This design was run with a modified .lib file in place of the original IHP SG13G2 PDK's. Gate delays, capacitances and power were changed (see the excerpt below), so these are not the results of the original IHP SG13G2. The PDK's .lef, .gds and wire RC files are unchanged.

**src/rtl/regfile_wb_arbiter.sv**
```systemverilog
// Round-robin arbiter sharing the register file's single write port among
// NREQ writeback requesters. The granted write is registered for one cycle
// before it reaches the register file, which samples it on the next negedge.
// Optional feature macro: REGFILE_CLEAR_EN -- when defined, a post-reset CLEAR
// sequence writes zero to x1..x31 before any requester is accepted.
module regfile_wb_arbiter #(
    parameter int NREQ = 3,
    parameter int AW   = 5,
    parameter int DW   = 32
) (
    input  logic               clk,
    input  logic               rst,
    input  logic [NREQ-1:0]    req_valid,
    input  logic [NREQ*AW-1:0] req_addr,
    input  logic [NREQ*DW-1:0] req_data,
    output logic [NREQ-1:0]    req_ready,
    output logic               reg_wrW,
    output logic [AW-1:0]      waddr,
    output logic [DW-1:0]      wdata,
    output logic               init_done
);

    // Pointer width, plus one spare bit so ptr + offset cannot overflow before wrapping
    localparam int PW = (NREQ > 1) ? $clog2(NREQ) : 1;
    localparam int SW = PW + 1;

`ifdef REGFILE_CLEAR_EN
    typedef enum logic {
        StClear = 1'b0,
        StRun   = 1'b1
    } state_e;

    localparam state_e ResetState = StClear;
    // Highest register index visited by the clear walk (x31 for AW=5)
    localparam logic [AW-1:0] LastReg = '1;
`else
    typedef enum logic {
        StRun = 1'b1
    } state_e;

    localparam state_e ResetState = StRun;
`endif

    state_e          state_q, state_d;
    logic [PW-1:0]   rr_ptr_q, rr_ptr_d;
    logic            wr_q, wr_d;
    logic [AW-1:0]   waddr_q, waddr_d;
    logic [DW-1:0]   wdata_q, wdata_d;
    logic            init_done_q, init_done_d;

    logic [NREQ-1:0] grant;
    logic [PW-1:0]   grant_idx;
    logic            grant_found;
    logic [SW-1:0]   cand;
    logic [AW-1:0]   sel_addr;
    logic [DW-1:0]   sel_data;
    logic            in_clear;

`ifdef REGFILE_CLEAR_EN
    logic [AW-1:0]   cnt_q, cnt_d;

    assign in_clear = (state_q == StClear);
`else
    assign in_clear = 1'b0;
`endif

    // Round-robin search from rr_ptr; only live once init_done is up
    always_comb begin
        grant       = '0;
        grant_idx   = '0;
        grant_found = 1'b0;
        cand        = '0;
        if (state_q == StRun && init_done_q) begin
            for (int k = 0; k < NREQ; k++) begin
                cand = {1'b0, rr_ptr_q} + SW'(k);
                if (cand >= SW'(NREQ)) begin
                    cand = cand - SW'(NREQ);
                end
                if (!grant_found && req_valid[cand[PW-1:0]]) begin
                    grant_found = 1'b1;
                    grant_idx   = cand[PW-1:0];
                end
            end
            grant[grant_idx] = grant_found;
        end
    end

    // Select address/data of the granted requester
    always_comb begin
        sel_addr = '0;
        sel_data = '0;
        for (int i = 0; i < NREQ; i++) begin
            if (grant[i]) begin
                sel_addr = req_addr[i*AW +: AW];
                sel_data = req_data[i*DW +: DW];
            end
        end
    end

    // Advance the pointer past the winner on every transfer, including x0 drops
    always_comb begin
        rr_ptr_d = rr_ptr_q;
        if (grant_found) begin
            if (grant_idx == PW'(NREQ - 1)) begin
                rr_ptr_d = '0;
            end else begin
                rr_ptr_d = grant_idx + PW'(1);
            end
        end
    end

    // Next state and registered write-port values
    always_comb begin
        state_d = state_q;
        wr_d    = 1'b0;
        waddr_d = waddr_q;
        wdata_d = wdata_q;
`ifdef REGFILE_CLEAR_EN
        cnt_d   = cnt_q;
`endif
        if (in_clear) begin
`ifdef REGFILE_CLEAR_EN
            wr_d    = 1'b1;
            waddr_d = cnt_q;
            wdata_d = '0;
            cnt_d   = cnt_q + AW'(1);
            if (cnt_q == LastReg) begin
                state_d = StRun;
            end
`endif
        end else if (grant_found && (sel_addr != '0)) begin
            // Writes to x0 are accepted upstream but never reach the register file
            wr_d    = 1'b1;
            waddr_d = sel_addr;
            wdata_d = sel_data;
        end
    end

    // init_done trails entry into RUN by one cycle
    assign init_done_d = (state_q == StRun);

    // State, pointer and output registers
    always_ff @(posedge clk or negedge rst) begin
        if (!rst) begin
            state_q     <= ResetState;
            rr_ptr_q    <= '0;
            wr_q        <= 1'b0;
            waddr_q     <= '0;
            wdata_q     <= '0;
            init_done_q <= 1'b0;
        end else begin
            state_q     <= state_d;
            rr_ptr_q    <= rr_ptr_d;
            wr_q        <= wr_d;
            waddr_q     <= waddr_d;
            wdata_q     <= wdata_d;
            init_done_q <= init_done_d;
        end
    end

`ifdef REGFILE_CLEAR_EN
    // Clear-walk counter, restarting at x1 after every reset
    always_ff @(posedge clk or negedge rst) begin
        if (!rst) begin
            cnt_q <= AW'(1);
        end else begin
            cnt_q <= cnt_d;
        end
    end
`endif

    assign req_ready = grant;
    assign reg_wrW   = wr_q;
    assign waddr     = waddr_q;
    assign wdata     = wdata_q;
    assign init_done = init_done_q;

endmodule
```
**config.mk**
```make
export PLATFORM = ihp-sg13g2
export DESIGN_NAME = regfile_wb_arbiter
export DESIGN_NICKNAME = d
export VERILOG_FILES = /design/src/rtl/regfile_wb_arbiter.sv
export SDC_FILE = /design/constraint.sdc
export NUM_CORES = 1
export LEC_CHECK = 0
export BUFFER_PORTS_ARGS = -buffer_cell sg13g2_buf_2
export CORE_ASPECT_RATIO = 0.7
export CORE_MARGIN = 20
export CORE_UTILIZATION = 39
export DETAILED_ROUTE_END_ITERATION = 8
export LIB_FILES = /design/modified/sg13g2_stdcell_typ_1p20V_25C.lib
export PLACE_DENSITY = 0.72
export SLEW_MARGIN = 20
export SYNTH_ARGS = -nofsm -noshare
export SYNTH_HDL_FRONTEND = slang
export SYNTH_SLANG_ARGS = --single-unit
```
**constraint.sdc**
```tcl
create_clock -name clk -period 1.5 [get_ports clk]
set_input_delay 0 -clock clk [delete_from_list [all_inputs] [get_ports clk]]
set_output_delay 0 -clock clk [all_outputs]
set_load 0.01 [all_outputs]
```
**ihp-sg13g2_excerpts/config.mk**
```make
# Excerpt of ihp-sg13g2/config.mk
# A value set with ?= is a default, which the design's own settings replace.
export DONT_USE_CELLS += \
sg13g2_lgcp_1 \
sg13g2_sighold \
sg13g2_slgcp_1 \
sg13g2_dfrbp_2
export IO_PLACER_V ?= Metal2
export IO_PLACER_H ?= Metal3
export CORE_MARGIN ?= 17.5
export PLACE_DENSITY ?= 0.65
export MIN_ROUTING_LAYER    ?= Metal2
export MAX_ROUTING_LAYER    ?= Metal5
```
**ihp-sg13g2_excerpts/tech.lef**
```lef
# Excerpt of ihp-sg13g2/lef/sg13g2_tech.lef
LAYER Metal1
  TYPE ROUTING ;
  DIRECTION HORIZONTAL ;
  PITCH 0.42 ;
  WIDTH 0.16 ;
END Metal1
LAYER Metal2
  TYPE ROUTING ;
  DIRECTION VERTICAL ;
  PITCH 0.48 ;
  WIDTH 0.20 ;
END Metal2
LAYER Metal3
  TYPE ROUTING ;
  DIRECTION HORIZONTAL ;
  PITCH 0.42 ;
  WIDTH 0.20 ;
END Metal3
LAYER Metal4
  TYPE ROUTING ;
  DIRECTION VERTICAL ;
  PITCH 0.48 ;
  WIDTH 0.20 ;
END Metal4
LAYER Metal5
  TYPE ROUTING ;
  DIRECTION HORIZONTAL ;
  PITCH 0.42 ;
  WIDTH 0.20 ;
END Metal5
# Excerpt of ihp-sg13g2/lef/sg13g2_stdcell.lef
SITE CoreSite
  CLASS CORE ;
  SIZE 0.48 BY 3.78 ;
END CoreSite
```
**ihp-sg13g2_excerpts/setRC.tcl**
```tcl
# Excerpt of ihp-sg13g2/setRC.tcl
# kohm/um and pF/um, for estimates until the routed wires are extracted.
set_layer_rc -layer Metal2 -resistance 2.53519E-03 -capacitance 1.69121E-04
set_layer_rc -layer Metal3 -resistance 1.54329E-03 -capacitance 1.82832E-04
set_layer_rc -layer Metal4 -resistance 6.31424E-04 -capacitance 1.66454E-04
set_layer_rc -layer Metal5 -resistance 6.84051E-04 -capacitance 8.57431E-05
set_wire_rc -signal -resistance 2.07259E-03 -capacitance 1.73072E-04
set_wire_rc -clock -resistance 2.48603E-03 -capacitance 1.44812E-04
```
**ihp-sg13g2_excerpts/modified/cells.lib**
```liberty
/* Modified .lib (not the original IHP SG13G2 values) */
/* Excerpt of the modified library that the flow read. Cells: for some kinds of gate, the type with
   the most total area after synthesis of the first run. Some cells of the worst setup path after
   synthesis of the first run are included. Delay tables are given for some arcs of that path, cut
   to the rows and columns near its slews and loads. Where several tables fit an arc's edges, the
   slowest sets its delay; tables that set no delay on this path are left out. The other tables are
   samples, cut to their first index points. Everything else is left out. */
/* /design/modified/sg13g2_stdcell_typ_1p20V_25C.lib (modified) */
library (sg13g2_stdcell_typ_1p20V_25C) {
  delay_model : table_lookup;
  capacitive_load_unit (1,pf);
  leakage_power_unit : "1pW";
  time_unit : "1ns";
  voltage_unit : "1V";
  nom_voltage : 1.2;
  power_lut_template (POWER_7x7ds1) {
    variable_1 : input_transition_time;
    variable_2 : total_output_net_capacitance;
  }
  lu_table_template (TIMING_DELAY_7x7ds1) {
    variable_1 : input_net_transition;
    variable_2 : total_output_net_capacitance;
  }
  power_lut_template (passive_POWER_7x1ds1) {
    variable_1 : input_transition_time;
  }
  cell (sg13g2_a22oi_1) {
    area : 10.8486;
    cell_leakage_power : 73.5985;
    pin (Y) {
      direction : "output";
      function : "!((A1*A2)+(B1*B2))";
      max_capacitance : 0.3;
      timing () {
        related_pin : "A2";
        timing_sense : negative_unate;
        timing_type : combinational;
        when : "(A1 * B1)";
        cell_rise (TIMING_DELAY_7x7ds1) {
          index_1 ("0.0186, 0.0966");
          index_2 ("0.001, 0.0234, 0.039");
          values ( \
            "0.0392905, 0.122989, 0.180251", \
            "0.0585198, 0.144609, 0.202225" \
          );
        }
      }
    }
    pin (A1) {
      direction : "input";
      capacitance : 0.00232771;
      rise_capacitance : 0.00231043;
      fall_capacitance : 0.00234499;
    }
    pin (A2) {
      direction : "input";
      capacitance : 0.00232177;
      rise_capacitance : 0.0023603;
      fall_capacitance : 0.00228325;
    }
    pin (B1) {
      direction : "input";
      capacitance : 0.0022784;
      rise_capacitance : 0.00238129;
      fall_capacitance : 0.00217553;
    }
    pin (B2) {
      direction : "input";
      capacitance : 0.00226154;
      rise_capacitance : 0.00230909;
      fall_capacitance : 0.002214;
    }
  }
  cell (sg13g2_and3_1) {
    area : 12.7008;
    pin (X) {
      direction : "output";
      function : "(A*B*C)";
      max_capacitance : 0.3;
      timing () {
        related_pin : "B";
        timing_sense : positive_unate;
        timing_type : combinational;
        cell_rise (TIMING_DELAY_7x7ds1) {
          index_1 ("0.0186, 0.0966");
          index_2 ("0.001, 0.0234");
          values ( \
            "0.0802749, 0.141403", \
            "0.105123, 0.166835" \
          );
        }
      }
    }
    pin (A) {
      direction : "input";
      capacitance : 0.00185108;
      rise_capacitance : 0.00184588;
      fall_capacitance : 0.00185627;
    }
    pin (B) {
      direction : "input";
      capacitance : 0.00183552;
      rise_capacitance : 0.00186627;
      fall_capacitance : 0.00180477;
    }
    pin (C) {
      direction : "input";
      capacitance : 0.00184141;
      rise_capacitance : 0.00188093;
      fall_capacitance : 0.0018019;
    }
  }
  cell (sg13g2_and4_1) {
    area : 14.5152;
    cell_leakage_power : 118.489;
    pin (X) {
      direction : "output";
      function : "(A*B*C*D)";
      max_capacitance : 0.3;
    }
    pin (A) {
      direction : "input";
      capacitance : 0.00172993;
      rise_capacitance : 0.00172017;
      fall_capacitance : 0.00173969;
    }
    pin (B) {
      direction : "input";
      capacitance : 0.00182193;
      rise_capacitance : 0.00184709;
      fall_capacitance : 0.00179676;
    }
    pin (C) {
      direction : "input";
      capacitance : 0.00181857;
      rise_capacitance : 0.00185053;
      fall_capacitance : 0.00178661;
    }
    pin (D) {
      direction : "input";
      capacitance : 0.00182438;
      rise_capacitance : 0.00186323;
      fall_capacitance : 0.00178552;
    }
  }
  cell (sg13g2_buf_4) {
    area : 14.5152;
    pin (X) {
      direction : "output";
      function : "A";
      max_capacitance : 1.2;
      timing () {
        related_pin : "A";
        timing_sense : positive_unate;
        timing_type : combinational;
        cell_fall (TIMING_DELAY_7x7ds1) {
          index_1 ("0.0186, 0.0966, 0.174");
          index_2 ("0.001, 0.0936, 0.156");
          values ( \
            "0.0412134, 0.0835864, 0.106959", \
            "0.0658978, 0.108936, 0.132413", \
            "0.0821865, 0.126602, 0.150057" \
          );
        }
      }
    }
    pin (A) {
      direction : "input";
      capacitance : 0.00303576;
      rise_capacitance : 0.00316454;
      fall_capacitance : 0.00290699;
    }
  }
  cell (sg13g2_buf_8) {
    area : 23.5872;
    cell_leakage_power : 408.687;
    pin (X) {
      direction : "output";
      function : "A";
      max_capacitance : 2.4;
    }
    pin (A) {
      direction : "input";
      capacitance : 0.00702394;
      rise_capacitance : 0.00714126;
      fall_capacitance : 0.00690663;
    }
  }
  cell (sg13g2_dfrbpq_1) {
    area : 48.9888;
    cell_leakage_power : 275.679;
    pin (Q) {
      direction : "output";
      function : "IQ";
      max_capacitance : 0.3;
      timing () {
        related_pin : "CLK";
        timing_sense : non_unate;
        timing_type : rising_edge;
        cell_rise (TIMING_DELAY_7x7ds1) {
          index_1 ("0.0186, 0.0966");
          index_2 ("0.001, 0.0234, 0.039");
          values ( \
            "0.182885, 0.259221, 0.3099", \
            "0.226843, 0.303851, 0.354667" \
          );
        }
      }
    }
    pin (CLK) {
      direction : "input";
      capacitance : 0.00301895;
      rise_capacitance : 0.00323659;
      fall_capacitance : 0.00276504;
      internal_power () {
        rise_power (passive_POWER_7x1ds1) {
          index_1 ("0.0186, 0.0966");
          values ( \
            "0.0181168, 0.0174832" \
          );
        }
      }
    }
    pin (D) {
      direction : "input";
      capacitance : 0.00154739;
      rise_capacitance : 0.00153639;
      fall_capacitance : 0.00155839;
    }
    pin (RESET_B) {
      direction : "input";
      capacitance : 0.00554446;
      rise_capacitance : 0.00555528;
      fall_capacitance : 0.00553543;
    }
    ff (IQ,IQN) {
      clear : "RESET_B'";
      clocked_on : "CLK";
      next_state : "D";
    }
  }
  cell (sg13g2_inv_1) {
    area : 5.4432;
    cell_leakage_power : 34.6518;
    pin (Y) {
      direction : "output";
      function : "!(A)";
      max_capacitance : 0.3;
      timing () {
        related_pin : "A";
        timing_sense : negative_unate;
        timing_type : combinational;
        cell_rise (TIMING_DELAY_7x7ds1) {
          index_1 ("0.0186, 0.0966, 0.174");
          index_2 ("0.001, 0.0234");
          values ( \
            "0.013984, 0.0577299", \
            "0.0270867, 0.0866177", \
            "0.0336323, 0.1095" \
          );
        }
      }
    }
    pin (A) {
      direction : "input";
      capacitance : 0.00240866;
      rise_capacitance : 0.00245213;
      fall_capacitance : 0.0023652;
    }
  }
  cell (sg13g2_mux2_1) {
    area : 18.144;
    cell_leakage_power : 256.193;
    pin (X) {
      direction : "output";
      function : "(!S*A0)+(S*A1)";
      max_capacitance : 0.3;
      timing () {
        related_pin : "S";
        timing_sense : negative_unate;
        timing_type : combinational;
        when : "(A0 * !A1)";
        cell_rise (TIMING_DELAY_7x7ds1) {
          index_1 ("0.0186, 0.0966");
          index_2 ("0.001, 0.0234, 0.039");
          values ( \
            "0.0728041, 0.116427, 0.143947", \
            "0.0937837, 0.137472, 0.165001" \
          );
        }
      }
      internal_power () {
        related_pin : "S";
        rise_power (POWER_7x7ds1) {
          index_1 ("0.0186, 0.0966, 0.174");
          index_2 ("0.001, 0.0234, 0.039");
          values ( \
            "0.0121629, 0.0126729, 0.0127097", \
            "0.0120405, 0.0125246, 0.0126029", \
            "0.0119987, 0.0123879, 0.0124705" \
          );
        }
      }
    }
    pin (A0) {
      direction : "input";
      capacitance : 0.00244688;
      rise_capacitance : 0.00248425;
      fall_capacitance : 0.00240951;
    }
    pin (A1) {
      direction : "input";
      capacitance : 0.00253846;
      rise_capacitance : 0.00257567;
      fall_capacitance : 0.00250124;
    }
    pin (S) {
      direction : "input";
      capacitance : 0.00444427;
      rise_capacitance : 0.004485;
      fall_capacitance : 0.00440355;
    }
  }
  cell (sg13g2_nand2_1) {
    area : 7.2576;
    cell_leakage_power : 76.3709;
    pin (Y) {
      direction : "output";
      function : "!(A*B)";
      max_capacitance : 0.3;
      internal_power () {
        related_pin : "B";
        rise_power (POWER_7x7ds1) {
          index_1 ("0.0186, 0.0966");
          index_2 ("0.001, 0.0234");
          values ( \
            "0.00168797, 0.00181564", \
            "0.00155596, 0.00169785" \
          );
        }
      }
    }
    pin (A) {
      direction : "input";
      capacitance : 0.00210673;
      rise_capacitance : 0.00213718;
      fall_capacitance : 0.00207628;
    }
    pin (B) {
      direction : "input";
      capacitance : 0.00217403;
      rise_capacitance : 0.0022601;
      fall_capacitance : 0.00208795;
    }
  }
  cell (sg13g2_nand4_1) {
    area : 10.8864;
    pin (Y) {
      direction : "output";
      function : "!(A*B*C*D)";
      max_capacitance : 0.3;
      timing () {
        related_pin : "D";
        timing_sense : negative_unate;
        timing_type : combinational;
        cell_fall (TIMING_DELAY_7x7ds1) {
          index_1 ("0.0186, 0.0966, 0.174");
          index_2 ("0.001, 0.0234");
          values ( \
            "0.0655355, 0.206103", \
            "0.0859473, 0.229088", \
            "0.099935, 0.247614" \
          );
        }
      }
    }
    pin (A) {
      direction : "input";
      capacitance : 0.00209585;
      rise_capacitance : 0.0021188;
      fall_capacitance : 0.00207289;
    }
    pin (B) {
      direction : "input";
      capacitance : 0.00219755;
      rise_capacitance : 0.0022681;
      fall_capacitance : 0.00212699;
    }
    pin (C) {
      direction : "input";
      capacitance : 0.00221122;
      rise_capacitance : 0.00229105;
      fall_capacitance : 0.0021314;
    }
    pin (D) {
      direction : "input";
      capacitance : 0.00218952;
      rise_capacitance : 0.00227853;
      fall_capacitance : 0.00210052;
    }
  }
  cell (sg13g2_nor2b_1) {
    area : 9.072;
    cell_leakage_power : 80.76;
    pin (Y) {
      direction : "output";
      function : "!(A+!B_N)";
      max_capacitance : 0.3;
    }
    pin (A) {
      direction : "input";
      capacitance : 0.00298195;
      rise_capacitance : 0.00305733;
      fall_capacitance : 0.00290657;
    }
    pin (B_N) {
      direction : "input";
      capacitance : 0.00231125;
      rise_capacitance : 0.00234205;
      fall_capacitance : 0.00228045;
    }
  }
  cell (sg13g2_nor2b_2) {
    area : 12.7008;
    pin (Y) {
      direction : "output";
      function : "!(A+!B_N)";
      max_capacitance : 0.6;
      timing () {
        related_pin : "B_N";
        timing_sense : positive_unate;
        timing_type : combinational;
        cell_rise (TIMING_DELAY_7x7ds1) {
          index_1 ("0.0186, 0.0966");
          index_2 ("0.001, 0.0468");
          values ( \
            "0.0691304, 0.188304", \
            "0.102594, 0.221872" \
          );
        }
      }
    }
    pin (A) {
      direction : "input";
      capacitance : 0.00578508;
      rise_capacitance : 0.00594454;
      fall_capacitance : 0.00562564;
    }
    pin (B_N) {
      direction : "input";
      capacitance : 0.00273408;
      rise_capacitance : 0.00277952;
      fall_capacitance : 0.00268864;
    }
  }
  cell (sg13g2_o21ai_1) {
    area : 9.072;
    cell_leakage_power : 77.2504;
    pin (Y) {
      direction : "output";
      function : "!((A1+A2)*B1)";
      max_capacitance : 0.3;
      timing () {
        related_pin : "A1";
        timing_sense : negative_unate;
        timing_type : combinational;
        cell_rise (TIMING_DELAY_7x7ds1) {
          index_1 ("0.0186, 0.0966, 0.174");
          index_2 ("0.001, 0.0234");
          values ( \
            "0.0474575, 0.158775", \
            "0.0676973, 0.181783", \
            "0.0808576, 0.201473" \
          );
        }
      }
    }
    pin (A1) {
      direction : "input";
      capacitance : 0.0028321;
      rise_capacitance : 0.00290991;
      fall_capacitance : 0.00275429;
    }
    pin (A2) {
      direction : "input";
      capacitance : 0.0028061;
      rise_capacitance : 0.00296313;
      fall_capacitance : 0.00264907;
    }
    pin (B1) {
      direction : "input";
      capacitance : 0.00269609;
      rise_capacitance : 0.00277168;
      fall_capacitance : 0.0026205;
    }
  }
  cell (sg13g2_or2_1) {
    area : 9.072;
    cell_leakage_power : 106.852;
    pin (X) {
      direction : "output";
      function : "(A+B)";
      max_capacitance : 0.3;
      timing () {
        related_pin : "A";
        timing_sense : positive_unate;
        timing_type : combinational;
        cell_rise (TIMING_DELAY_7x7ds1) {
          index_1 ("0.0186, 0.0966, 0.174");
          index_2 ("0.001, 0.0234, 0.039");
          values ( \
            "0.0496027, 0.10766, 0.145881", \
            "0.0823068, 0.140825, 0.179092", \
            "0.103397, 0.16268, 0.200912" \
          );
        }
      }
    }
    pin (A) {
      direction : "input";
      capacitance : 0.00249344;
      rise_capacitance : 0.00248389;
      fall_capacitance : 0.00250297;
    }
    pin (B) {
      direction : "input";
      capacitance : 0.00232009;
      rise_capacitance : 0.00237245;
      fall_capacitance : 0.00226772;
    }
  }
  cell (sg13g2_tiehi) {
    area : 7.2576;
    cell_leakage_power : 32.517;
    pin (L_HI) {
      direction : "output";
      function : "1";
    }
  }
  cell (sg13g2_xnor2_1) {
    area : 14.5152;
    cell_leakage_power : 111.017;
    pin (Y) {
      direction : "output";
      function : "!(A^B)";
      max_capacitance : 0.3;
      timing () {
        related_pin : "A";
        timing_sense : non_unate;
        timing_type : combinational;
        cell_rise (TIMING_DELAY_7x7ds1) {
          index_1 ("0.0186, 0.0966");
          index_2 ("0.001, 0.0234, 0.039");
          values ( \
            "0.0386212, 0.132355, 0.196206", \
            "0.0581758, 0.155194, 0.219304" \
          );
        }
      }
    }
    pin (A) {
      direction : "input";
      capacitance : 0.0047223;
      rise_capacitance : 0.00475018;
      fall_capacitance : 0.00469442;
    }
    pin (B) {
      direction : "input";
      capacitance : 0.00427418;
      rise_capacitance : 0.00429207;
      fall_capacitance : 0.00425629;
    }
  }
}
```
The following results are with the modified .lib, not the original.
The excerpt's cells in the synthesized netlist of the first run
{ "synth_cells_by_type": {"columns": ["cell_type", "n", "total_area_um2"], "rows": [
  ["dfrbpq_1", 41, 2008.5],
  ["mux2_1", 33, 598.8],
  ["nand2_1", 69, 500.8],
  ["a22oi_1", 34, 368.9],
  ["buf_8", 4, 94.3],
  ["o21ai_1", 9, 81.6],
  ["and4_1", 3, 43.5],
  ["inv_1", 6, 32.7],
  ["nor2b_1", 2, 18.1],
  ["buf_4", 1, 14.5],
  ["xnor2_1", 1, 14.5],
  ["and3_1", 1, 12.7],
  ["nor2b_2", 1, 12.7],
  ["nand4_1", 1, 10.9],
  ["or2_1", 1, 9.1],
  ["tiehi", 1, 7.3],
  ["other types (9)", 32, 313.9],
  ["all cells", 240, 4142.8]
]} }

Slew, load and delay along the worst setup path after synthesis of the first run
OpenSTA, ideal clock, no wires.
{ "synth_path_start": {"kind": "register -> register", "launch_clk_at_ns": 0.0000} }
{ "synth_arcs": {"columns": ["cell_type", "pins", "edges", "input_transition_ns", "load_cap_pF", "arc_delay_ns"], "rows": [
  ["dfrbpq_1", "CLK->Q", "rise->rise", 0.0000, 0.0071, 0.1933],
  ["buf_8", "A->X", "rise->rise", 0.0476, 0.0291, 0.0535],
  ["nor2b_2", "B_N->Y", "rise->rise", 0.0193, 0.0046, 0.0787],
  ["a221oi_1", "A2->Y", "rise->fall", 0.0335, 0.0021, 0.0426],
  ["buf_2", "A->X", "fall->fall", 0.0392, 0.0209, 0.0644],
  ["a22oi_1", "A2->Y", "fall->rise", 0.0297, 0.0037, 0.0522],
  ["and3_1", "B->X", "rise->rise", 0.0457, 0.0023, 0.0924],
  ["nand4_1", "D->Y", "rise->fall", 0.0249, 0.0050, 0.0924],
  ["buf_4", "A->X", "fall->fall", 0.0797, 0.0490, 0.0828],
  ["buf_8", "A->X", "fall->fall", 0.0348, 0.0440, 0.0567],
  ["mux2_1", "S->X", "fall->rise", 0.0214, 0.0015, 0.0746]
]} }
{ "synth_capture": {"t_arrival_ns": 0.8836, "required_time_ns": 1.3660, "setup_slack_ns": 0.4823} }

The following results are with the modified .lib, not the original.
==> impl_metrics.tcl, run 1 <==
set metrics [dict create \
    groute.usage.overall_pct 7.72 \
    core_area_mm2 0.0102 \
    synthCells 240 \
    firstDrtPassIters 4 \
    dp.cells 413 \
    cp_max_fo 8 \
    grt_overflow 0 \
    vias 2322 \
    via_per_inst 5.40 \
    ff2ff_setup_slack_ps 190 \
    cts_tree "built" \
    yosysWarnings 1 \
    route.detailed.drc 0 \
    fin_skew_ps 2.08 \
    cp-start-kind "register" \
    insertion_delay_ps 140 \
    antenna_found_initial 0 \
    clockRootBuffer "buf_4" \
    slew_headroom_pct 90.2 \
    globalplace.congestion 0.598 \
    crit_chain "buf_1, xnor2_1, a221oi_1, a221oi_1, and3_1, nand4_1, buf_2, buf_1, mux2_1" \
    yosys.area_share.simple_pct 16.4 \
    drv_fanout 0 \
    drive_gt1_share_pct 40.7 \
    synth_top_cell_area_share_pct 48.5 \
    syn_area_mm2 0.00414 \
    p_leak_nw 180 \
    avgSynthCellArea_um2 17.3 \
    n_antenna_cell 0 \
    ys_ff_latch 41 \
    clock_path_buffers 2 \
    portBuffers 157 \
    critPathKind "register to register" \
    start_util_pct 40.6 \
    synth_top_cell_by_area "dfrbpq_1" \
    synth_comb_area_leader "simple AND/OR/NAND/NOR gates" \
    clock.fmax_mhz 764 \
    synth.distinct_cells 25 \
    htree_levels 3 \
    worst-path-buf-inv 3 \
    hold_class "primary input to register" \
    syn-num-nets 356 \
    grt_pass1_wl_um 17500 \
    ios 158 \
    synth_xor_area_share_pct 0.701 \
    final_cells 430 \
    fp.dieW_um 163 \
    worst_pin_slew_ps 245 \
    final-setup-viol-count 0 \
    status "completed" \
    cp_top_family "buffers and inverters" \
    die_h_um 126 \
    cp.arrival_ps 1310 \
    crit_slowest_cell "dfrbpq_1" \
    clk_pin_slew_ps 30 \
    synth_compound_area_share_pct 13.8 \
    layout-area-overhead-vs-synth_pct 41.3 \
    synth_mux_area_share_pct 14.5 \
    cts_sinks 41 \
    routedWlPerCell_um 27.8 \
    drv_cap 0 \
    max_stage_delay_ps 240 \
    ys_seq_area_share_pct 48.5 \
    dieArea_mm2 0.0206 \
    final_nets 541 \
    rows 22 \
    final_max_slew_viol_count 0 \
    numCtsBuffers 9 \
    ir_drop_mv 21.7 \
    grt_max_degree 9 \
    hpwl_um 10400 \
    setup-tns-final_ps 0 \
    cp.required_ps 1500 \
    final.min_clock_period_ps 1310 \
    fin_crit_sh_pct 87.3 \
    power_per_cell_area_mw_per_mm2 969 \
    synthTopCellsByArea "dfrbpq_1, mux2_1, nand2_1" \
    worstSetupEndpointType "register" \
    well_tap_count 0 \
    ant_nets 0 \
    grt_pass1_vias 2572 \
    hold_violations 0 \
    routed_wl_um 12000 \
    grt_setup_unrepaired "no" \
    drtIter0Drc 79 \
]
cell usage after synthesis:
library cell,count
nor3_1,1
nand4_1,1
xor2_1,1
a221oi_1,7
and4_1,3
nand2b_1,2
buf_2,3
nand3_1,1
a21oi_1,2
xnor2_1,1
nand2_1,69
nor2b_1,2
nor2b_2,1
buf_8,4
buf_1,11
and2_1,4
or2_1,1
o21ai_1,9
mux2_1,33
tiehi,1
dfrbpq_1,41
inv_1,6
a22oi_1,34
buf_4,1
and3_1,1
area by class of cell:
cell class                 count  area (um^2)
clock buffer                  16          232
fill                         582         4360
inverter                       6         32.7
multi-input combinational    173         1880
sequential                    41         2010
tie                            1         7.26
timing repair buffer         193         1700
path summary, 6_finish.rpt:
kind | from | end | cells after the start
setup / recovery | rr_ptr_q[1] | wdata[21] | 9
max in group asynchronous | rst | wdata[3] | 4
min in group asynchronous | rst | wdata[8] | 1
hold / removal | req_valid[1] | rr_ptr_q[1] | 3
setup reg to reg | rr_ptr_q[1] | wdata[21] | 9
hold reg to reg | waddr[3] | waddr[3] | 2
power breakdown:
group          switching (mW)  total (mW)  internal [mW]
Clock                   0.265       0.794          0.529
Sequential              0.115        3.42           3.30
Combinational           0.553        1.47          0.914
Total                   0.933        5.68           4.74
layout by cell type (no fill, tap or decap), types with 6 or more instances in the layout:
| master | instances |
|---|---|
| dfrbpq_1 | 41 |
| buf_1 | 34 |
| buf_4 | 16 |
| nand2_1 | 69 |
| a221oi_1 | 7 |
| inv_1 | 6 |
| mux2_1 | 33 |
| buf_2 | 158 |
| o21ai_1 | 9 |
| a22oi_1 | 34 |
metrics by stage:
stage               setup slack (ps)  area [um^2]  utilization [%]  hold slack (ps)  total power, mW
floorplan                        482         4140                -             73.4             4.33
global placement                 297         5610             54.9              139             4.89
detailed placement               188         5610             54.9              145             4.92
CTS                              168         5860             57.3             14.3             5.71
global route                    34.8         5860             57.3             18.2             5.87
finish                           191         5860             57.3             22.3             5.68
flip-flops by register name, indices dropped and copies added, names as in the netlist:
register	flops
reg_wrW	1
wdata	32
rr_ptr_q	2
waddr	5
init_done	1
worst min-delay path, delay by kind of cell:
kind / cells / cell delay, ps
AO/OA/AOI/OAI: 1 / 50
buffers and inverters: 2 / 80
cell families after synthesis:
kind of cell,Yosys count
other,1
muxes,33
buffers and inverters,25
AOI/OAI and AO/OA,52
xor gates and xnor gates,2
and+or+nand+nor,86
DFF,41
metal layers:
metal / vias up / GRT usage (%) / wire length, um
Metal5: - / 0 / 0
Metal4: 0 / 0 / 52
Metal3: 10 / 14.9 / 6480
Metal2: 1055 / 16.0 / 5440
Metal1: 1257 / - / -
repair_timing:
item,4_1_cts,5_1_grt
setup buffers,0,0
gates resized for setup,0,0
hold buffers,1,0
hold endpoints to repair,1,0
No activity file was read; power rests on OpenSTA's default activity.
==> run 2, diff against run 1 <==
--- a/config.mk
+++ b/config.mk
@@ -12,6 +12,7 @@
 export DETAILED_ROUTE_END_ITERATION = 8
 export LIB_FILES = /design/modified/sg13g2_stdcell_typ_1p20V_25C.lib
 export PLACE_DENSITY = 0.72
+export RECOVER_POWER = 100
 export SLEW_MARGIN = 20
 export SYNTH_ARGS = -nofsm -noshare
 export SYNTH_HDL_FRONTEND = slang
The following results are with the modified .lib, not the original.
==> run 2 against run 1 <==
Register-to-register slack lost 20 ps. Sequential power barely moved. Power down 1.8%. Global-route usage did not move. Largest cell class unchanged. Combinational power decreased by 7%. Maximum frequency decreased by 1.7%. Wire length decreased by 0.56%. Die area unchanged.
==> impl_metrics.tcl, run 2 (synthesis results as in run 1) <==
set metrics [dict create \
    setup-tns-final_ps 0 \
    routedWlPerCell_um 27.7 \
    max_stage_delay_ps 240 \
    clk_pin_slew_ps 30 \
    critical_path.reg2reg.endpoint "wdata[21]" \
    wl_metal2_um 5440 \
    ir_drop_mv 22.6 \
    nFillCells 605 \
    grt_pass1_wl_um 17500 \
    finalInstanceArea_mm2 0.00578 \
    crit_slowest_cell "dfrbpq_1" \
    reg2regPathDepth 9 \
    cp.arrival_ps 1330 \
    final-setup-viol-count 0 \
    power_frac_comb_pct 24.5 \
    dr_wl_metal4_um 36 \
    slew_headroom_pct 90.1 \
    firstDrtPassIters 4 \
    ant_nets 0 \
    clock_path_buffers 2 \
    cts_tree "built" \
    numCtsBuffers 9 \
    hold_violations 0 \
    clock.fmax_mhz 751 \
    start_util_pct 40.6 \
    antenna_found_initial 0 \
    core_area_mm2 0.0102 \
    grt_pass1_vias 2572 \
    power_frac_seq_pct 61.2 \
    vias 2328 \
    htree_levels 3 \
    dieArea_mm2 0.0206 \
    power_per_cell_area_mw_per_mm2 965 \
    fin_util_pct 56.5 \
    p_int_mw 4.64 \
    p_sw_uw 934 \
    holdWs_ps 21.5 \
    cp-start-kind "register" \
    rows 22 \
    cp.required_ps 1500 \
    crit_chain "buf_1, xor2_1, a221oi_1, buf_1, a221oi_1, nand4_1, buf_1, buf_1, mux2_1" \
    groute.usage.overall_pct 7.72 \
    grt_setup_unrepaired "no" \
    regArea_mm2 0.00201 \
    cts_resized 0 \
    drive_gt1_share_pct 30.5 \
    die_h_um 126 \
    cp_max_fo 8 \
    ios 158 \
    pre_cts_ws_ps 188 \
    portBuffers 157 \
    drtIter0Drc 92 \
    worstSetupEndpointType "register" \
    via_per_inst 5.41 \
    r2r_start "rr_ptr_q[1]" \
    cp_top_family "buffers and inverters" \
    insertion_delay_ps 140 \
    n_antenna_cell 0 \
    cts_hold_buffers 1 \
    fp.dieW_um 163 \
    drv_cap 0 \
    hold_class "primary input to register" \
    final_cell_mix "buf_2, buf_1, nand2_1, dfrbpq_1, a22oi_1" \
    routed_wl_um 11900 \
    cp_common_cell "buf_1" \
    final_max_slew_viol_count 0 \
    critPathKind "register to register" \
    grt_overflow 0 \
    p_clk_share_pct 14.3 \
    layout-area-overhead-vs-synth_pct 39.4 \
    fin_crit_sh_pct 88.8 \
    cts_setup_buffers 0 \
    dr_wl_metal3_um 6430 \
    placed_area_mm2 0.00561 \
    hold_start "req_valid[1]" \
    hold_end "rr_ptr_q[1]" \
    dp.cells 413 \
    ff2ff_setup_slack_ps 170 \
    fin_ws_ps 168 \
    final.min_clock_period_ps 1330 \
    p_leak_nw 180 \
    globalplace.congestion 0.598 \
    clockRootBuffer "buf_4" \
    status "completed" \
    worstHoldPathCells 3 \
    multi_input_area_mm2 0.00188 \
    worst_pin_slew_ps 248 \
    well_tap_count 0 \
    largest_register_ffs 32 \
    final_nets 541 \
    layout_commonest_cell "buf_2" \
    cts_sinks 41 \
    hpwl_um 10400 \
    netSwitchingFraction_pct 16.8 \
    worst-path-buf-inv 4 \
    fin_skew_ps 2.53 \
    drv_fanout 0 \
    final_cells 430 \
    route.detailed.drc 0 \
    grt_max_degree 9 \
    power_mw 5.58 \
]
-- run 2: changes by cell type in the layout (fill, tap and decap cells not counted) --
cell | before | now
buf_2 | 158 | 114
buf_1 | 34 | 78
-- run 2: metal layers --
| metal | global-route usage, % | vias up | share of wire (%) |
|---|---|---|---|
| Metal3 | 14.9 | 8 | 54 |
| Metal2 | 16.0 | 1062 | 46 |
| Metal4 | 0 | 0 | 0.30 |
| Metal1 | - | 1258 | - |
| Metal5 | 0 | - | 0 |
-- run 2: power by group through the flow --
stage | clock [mW] | sequential [mW] | combinational [mW]
2_1_floorplan | 0 | 3.50 | 0.834
3_3_place_gp | 0 | 3.43 | 1.46
3_5_place_dp | 0 | 3.43 | 1.48
4_1_cts | 0.808 | 3.42 | 1.48
5_1_grt | 0.849 | 3.44 | 1.48
6_report | 0.797 | 3.41 | 1.37
-- run 2: cell type report --
| type | count | area share [%] |
|---|---|---|
| tie | 1 | 0.126 |
| multi-input combinational | 173 | 32.5 |
| sequential | 41 | 34.8 |
| clock buffer | 16 | 4.02 |
| inverter | 6 | 0.565 |
| timing repair buffer | 193 | 28.0 |
-- run 2: worst reg2reg max path: stages, from the launching register on --
cell	delay (ps)
dfrbpq_1	240
buf_1	120
xor2_1	100
a221oi_1	110
buf_1	90
a221oi_1	110
nand4_1	160
buf_1	90
buf_1	100
mux2_1	100
-- run 2: worst max-delay path by stage --
stage,from,end,depth (start not counted)
floorplan,rr_ptr_q[0],wdata[23],10
global placement,rr_ptr_q[1],wdata[14],9
detailed placement,rr_ptr_q[1],wdata[22],9
CTS,rr_ptr_q[1],wdata[21],9
global route,rr_ptr_q[1],wdata[21],9
finish,rr_ptr_q[1],wdata[21],9
==> run 3, diff against run 2 <==
--- a/config.mk
+++ b/config.mk
@@ -5,13 +5,14 @@
 export SDC_FILE = /design/constraint.sdc
 export NUM_CORES = 1
 export LEC_CHECK = 0
+export ABC_AREA = 1
 export BUFFER_PORTS_ARGS = -buffer_cell sg13g2_buf_2
 export CORE_ASPECT_RATIO = 0.7
 export CORE_MARGIN = 20
 export CORE_UTILIZATION = 39
 export DETAILED_ROUTE_END_ITERATION = 8
 export LIB_FILES = /design/modified/sg13g2_stdcell_typ_1p20V_25C.lib
-export PLACE_DENSITY = 0.72
+export PLACE_DENSITY = 0.7
 export RECOVER_POWER = 100
 export SLEW_MARGIN = 20
 export SYNTH_ARGS = -nofsm -noshare
The following results are with the modified .lib, not the original.
==> run 3 against run 2 <==
Non-clock buffer count is 6 higher. Cell count is 23% higher. Utilization is 1.7 points lower. Sequential power is 5.9% higher. Power is 25% higher. Design area is 7.3% higher. Hold slack better by 3.2 ps.
==> impl_metrics.tcl, run 3 <==
set metrics [dict create \
    status "completed" \
    numCtsBuffers 9 \
    layout-area-overhead-vs-synth_pct 33.3 \
    core_area_mm2 0.0113 \
    cp-start-kind "register" \
    start_util_pct 41.1 \
    final-setup-viol-count 0 \
    synth.distinct_cells 24 \
    dieArea_mm2 0.0224 \
    firstDrtPassIters 4 \
    synth_flop_cell "dfrbpq_1" \
    grt_setup_unrepaired "no" \
    fin_skew_ps 2.66 \
    clock_path_buffers 2 \
    clockRootBuffer "buf_4" \
    ant_nets 0 \
    portBuffers 157 \
    grt_overflow 0 \
    die_h_um 131 \
    grt_pass1_wl_um 20500 \
    routedWlPerCell_um 25.1 \
    syn-num-nets 456 \
    rows 23 \
    synth_mux_area_share_pct 0 \
    globalplace.congestion 0.598 \
    critPathKind "register to register" \
    regArea_mm2 0.00201 \
    route.detailed.drc 0 \
    fp.dieW_um 171 \
    synth_xor_area_share_pct 0.312 \
    drive_gt1_share_pct 28.6 \
    synth_comb_area_leader "simple AND/OR/NAND/NOR gates" \
    drv_fanout 0 \
    p_leak_nw 199 \
    via_per_inst 5.29 \
    worstSetupEndpointType "register" \
    ir_drop_mv 14.7 \
    clk_pin_slew_ps 30 \
    avgSynthCellArea_um2 13.7 \
    drtIter0Drc 141 \
    yosysWarnings 1 \
    syn_area_mm2 0.00465 \
    drv_cap 0 \
    final_cells 531 \
    dp.cells 511 \
    ys_ff_latch 41 \
    synth_top_cell_by_area "dfrbpq_1" \
    routed_wl_um 13300 \
    n_antenna_cell 0 \
    final_nets 642 \
    largest_register_ffs 32 \
    worst_pin_slew_ps 175 \
    fin_util_pct 54.8 \
    cp.arrival_ps 1320 \
    hold_class "primary input to register" \
    fin_crit_sh_pct 87.7 \
    vias 2807 \
    ios 158 \
    cp_max_fo 8 \
    insertion_delay_ps 140 \
    hpwl_um 11400 \
    cp.required_ps 1500 \
    power_per_cell_area_mw_per_mm2 1120 \
    ys_seq_area_share_pct 43.2 \
    synthTopCellsByCount "nand2_1, inv_1, nand3_1" \
    final.min_clock_period_ps 1320 \
    well_tap_count 0 \
    groute.usage.overall_pct 8.14 \
    cts_hold_buffers 0 \
    antenna_found_initial 0 \
    yosys.area_share.simple_pct 25.6 \
    multi_input_area_mm2 0.00202 \
    htree_levels 3 \
    grt_pass1_vias 3080 \
    yosysMostFrequentCell "nand2_1" \
    nFillCells 704 \
    synth_top_cell_area_share_pct 43.2 \
    final_max_slew_viol_count 0 \
    final_cell_mix "buf_2, nand2_1, buf_1, inv_1, nand3_1" \
    synth_compound_area_share_pct 17.5 \
    layout_commonest_cell "buf_2" \
    clock.fmax_mhz 760 \
    slew_headroom_pct 93.0 \
    synthCells 340 \
    hold_violations 0 \
    cts_tree "built" \
    cts_sinks 41 \
    grt_max_degree 9 \
    synthTopCellsByArea "dfrbpq_1, nand2_1, nand3_1" \
    setup-tns-final_ps 0 \
]
[run 3: cell count changes after synthesis, sizes merged, moves of 8 or more]
cell   before  now
a21oi       2   10
nand2      69   87
mux2       33    0
inv         6   49
nand3       1   44
o21ai       9   34
[run 3: logic make-up after synthesis]
logic type	count (synthesis)
other	1
flip-flops	41
buffers and inverters	73
XOR/XNOR	1
AND/OR/NAND/NOR	145
AO/OA/AOI/OAI	79
[run 3: worst max-delay path, cell delays in order (launching register included)]
cell and delay [ps]:
dfrbpq_1 240, inv_1 50, nand3_1 40, nand2_1 40
inv_1 20, nand2_1 80, a21oi_2 60, inv_1 20
a21oi_2 50, nand3_1 80, buf_1 60, buf_1 70
buf_1 110, buf_1 100, o21ai_1 70, nand2_1 60
nand2_1 30
[run 3: path summary, 6_finish.rpt]
check / cells past startpoint / start / slack, ps / endpoint
max: 16 / rr_ptr_q[1] / 180 / wdata[17]
min: 3 / req_addr[0] / 20 / waddr[0]
max reg2reg: 16 / rr_ptr_q[1] / 180 / wdata[17]
min reg2reg: 2 / waddr[4] / 300 / waddr[4]
max in group asynchronous: 3 / rst / 1030 / wdata[14]
min in group asynchronous: 1 / rst / 110 / waddr[4]
[run 3: where the power goes]
group	internal [mW]	switching [mW]	total, mW
Sequential	3.49	0.115	3.61
Combinational	1.15	1.42	2.57
Clock	0.529	0.264	0.793
[run 3: what timing repair did]
action	CTS	global route
endpoints found under the setup margin	0	18
gates resized for setup	0	2
setup buffers	0	4
[run 3: cell type report]
class / instances / area share [%]
clock buffers: 16 / 3.75
inverters: 49 / 4.33
flip-flops and latches: 41 / 32.4
multi-input cells: 225 / 32.6
tie cells: 1 / 0.117
repair buffers: 199 / 26.8
[run 3: metrics by stage]
stage               hold slack (ps)  setup slack [ps]  total power [mW]  area, um^2
floorplan                       109               454              5.72        4650
finish                         24.7               184              6.97        6200
global placement                168               254              6.20        6010
CTS                            19.8               161              7.06        6240
global route                   18.2              6.81              7.42        6200
detailed placement              167               171              6.26        6010
[run 3: layer usage]
layer / global-route usage (%) / vias to the layer above / wire length, um
Metal5: 0 / - / 0
Metal4: 0 / 0 / 118
Metal3: 15.2 / 32 / 6910
Metal2: 17.6 / 1244 / 6280
Metal1: - / 1531 / -
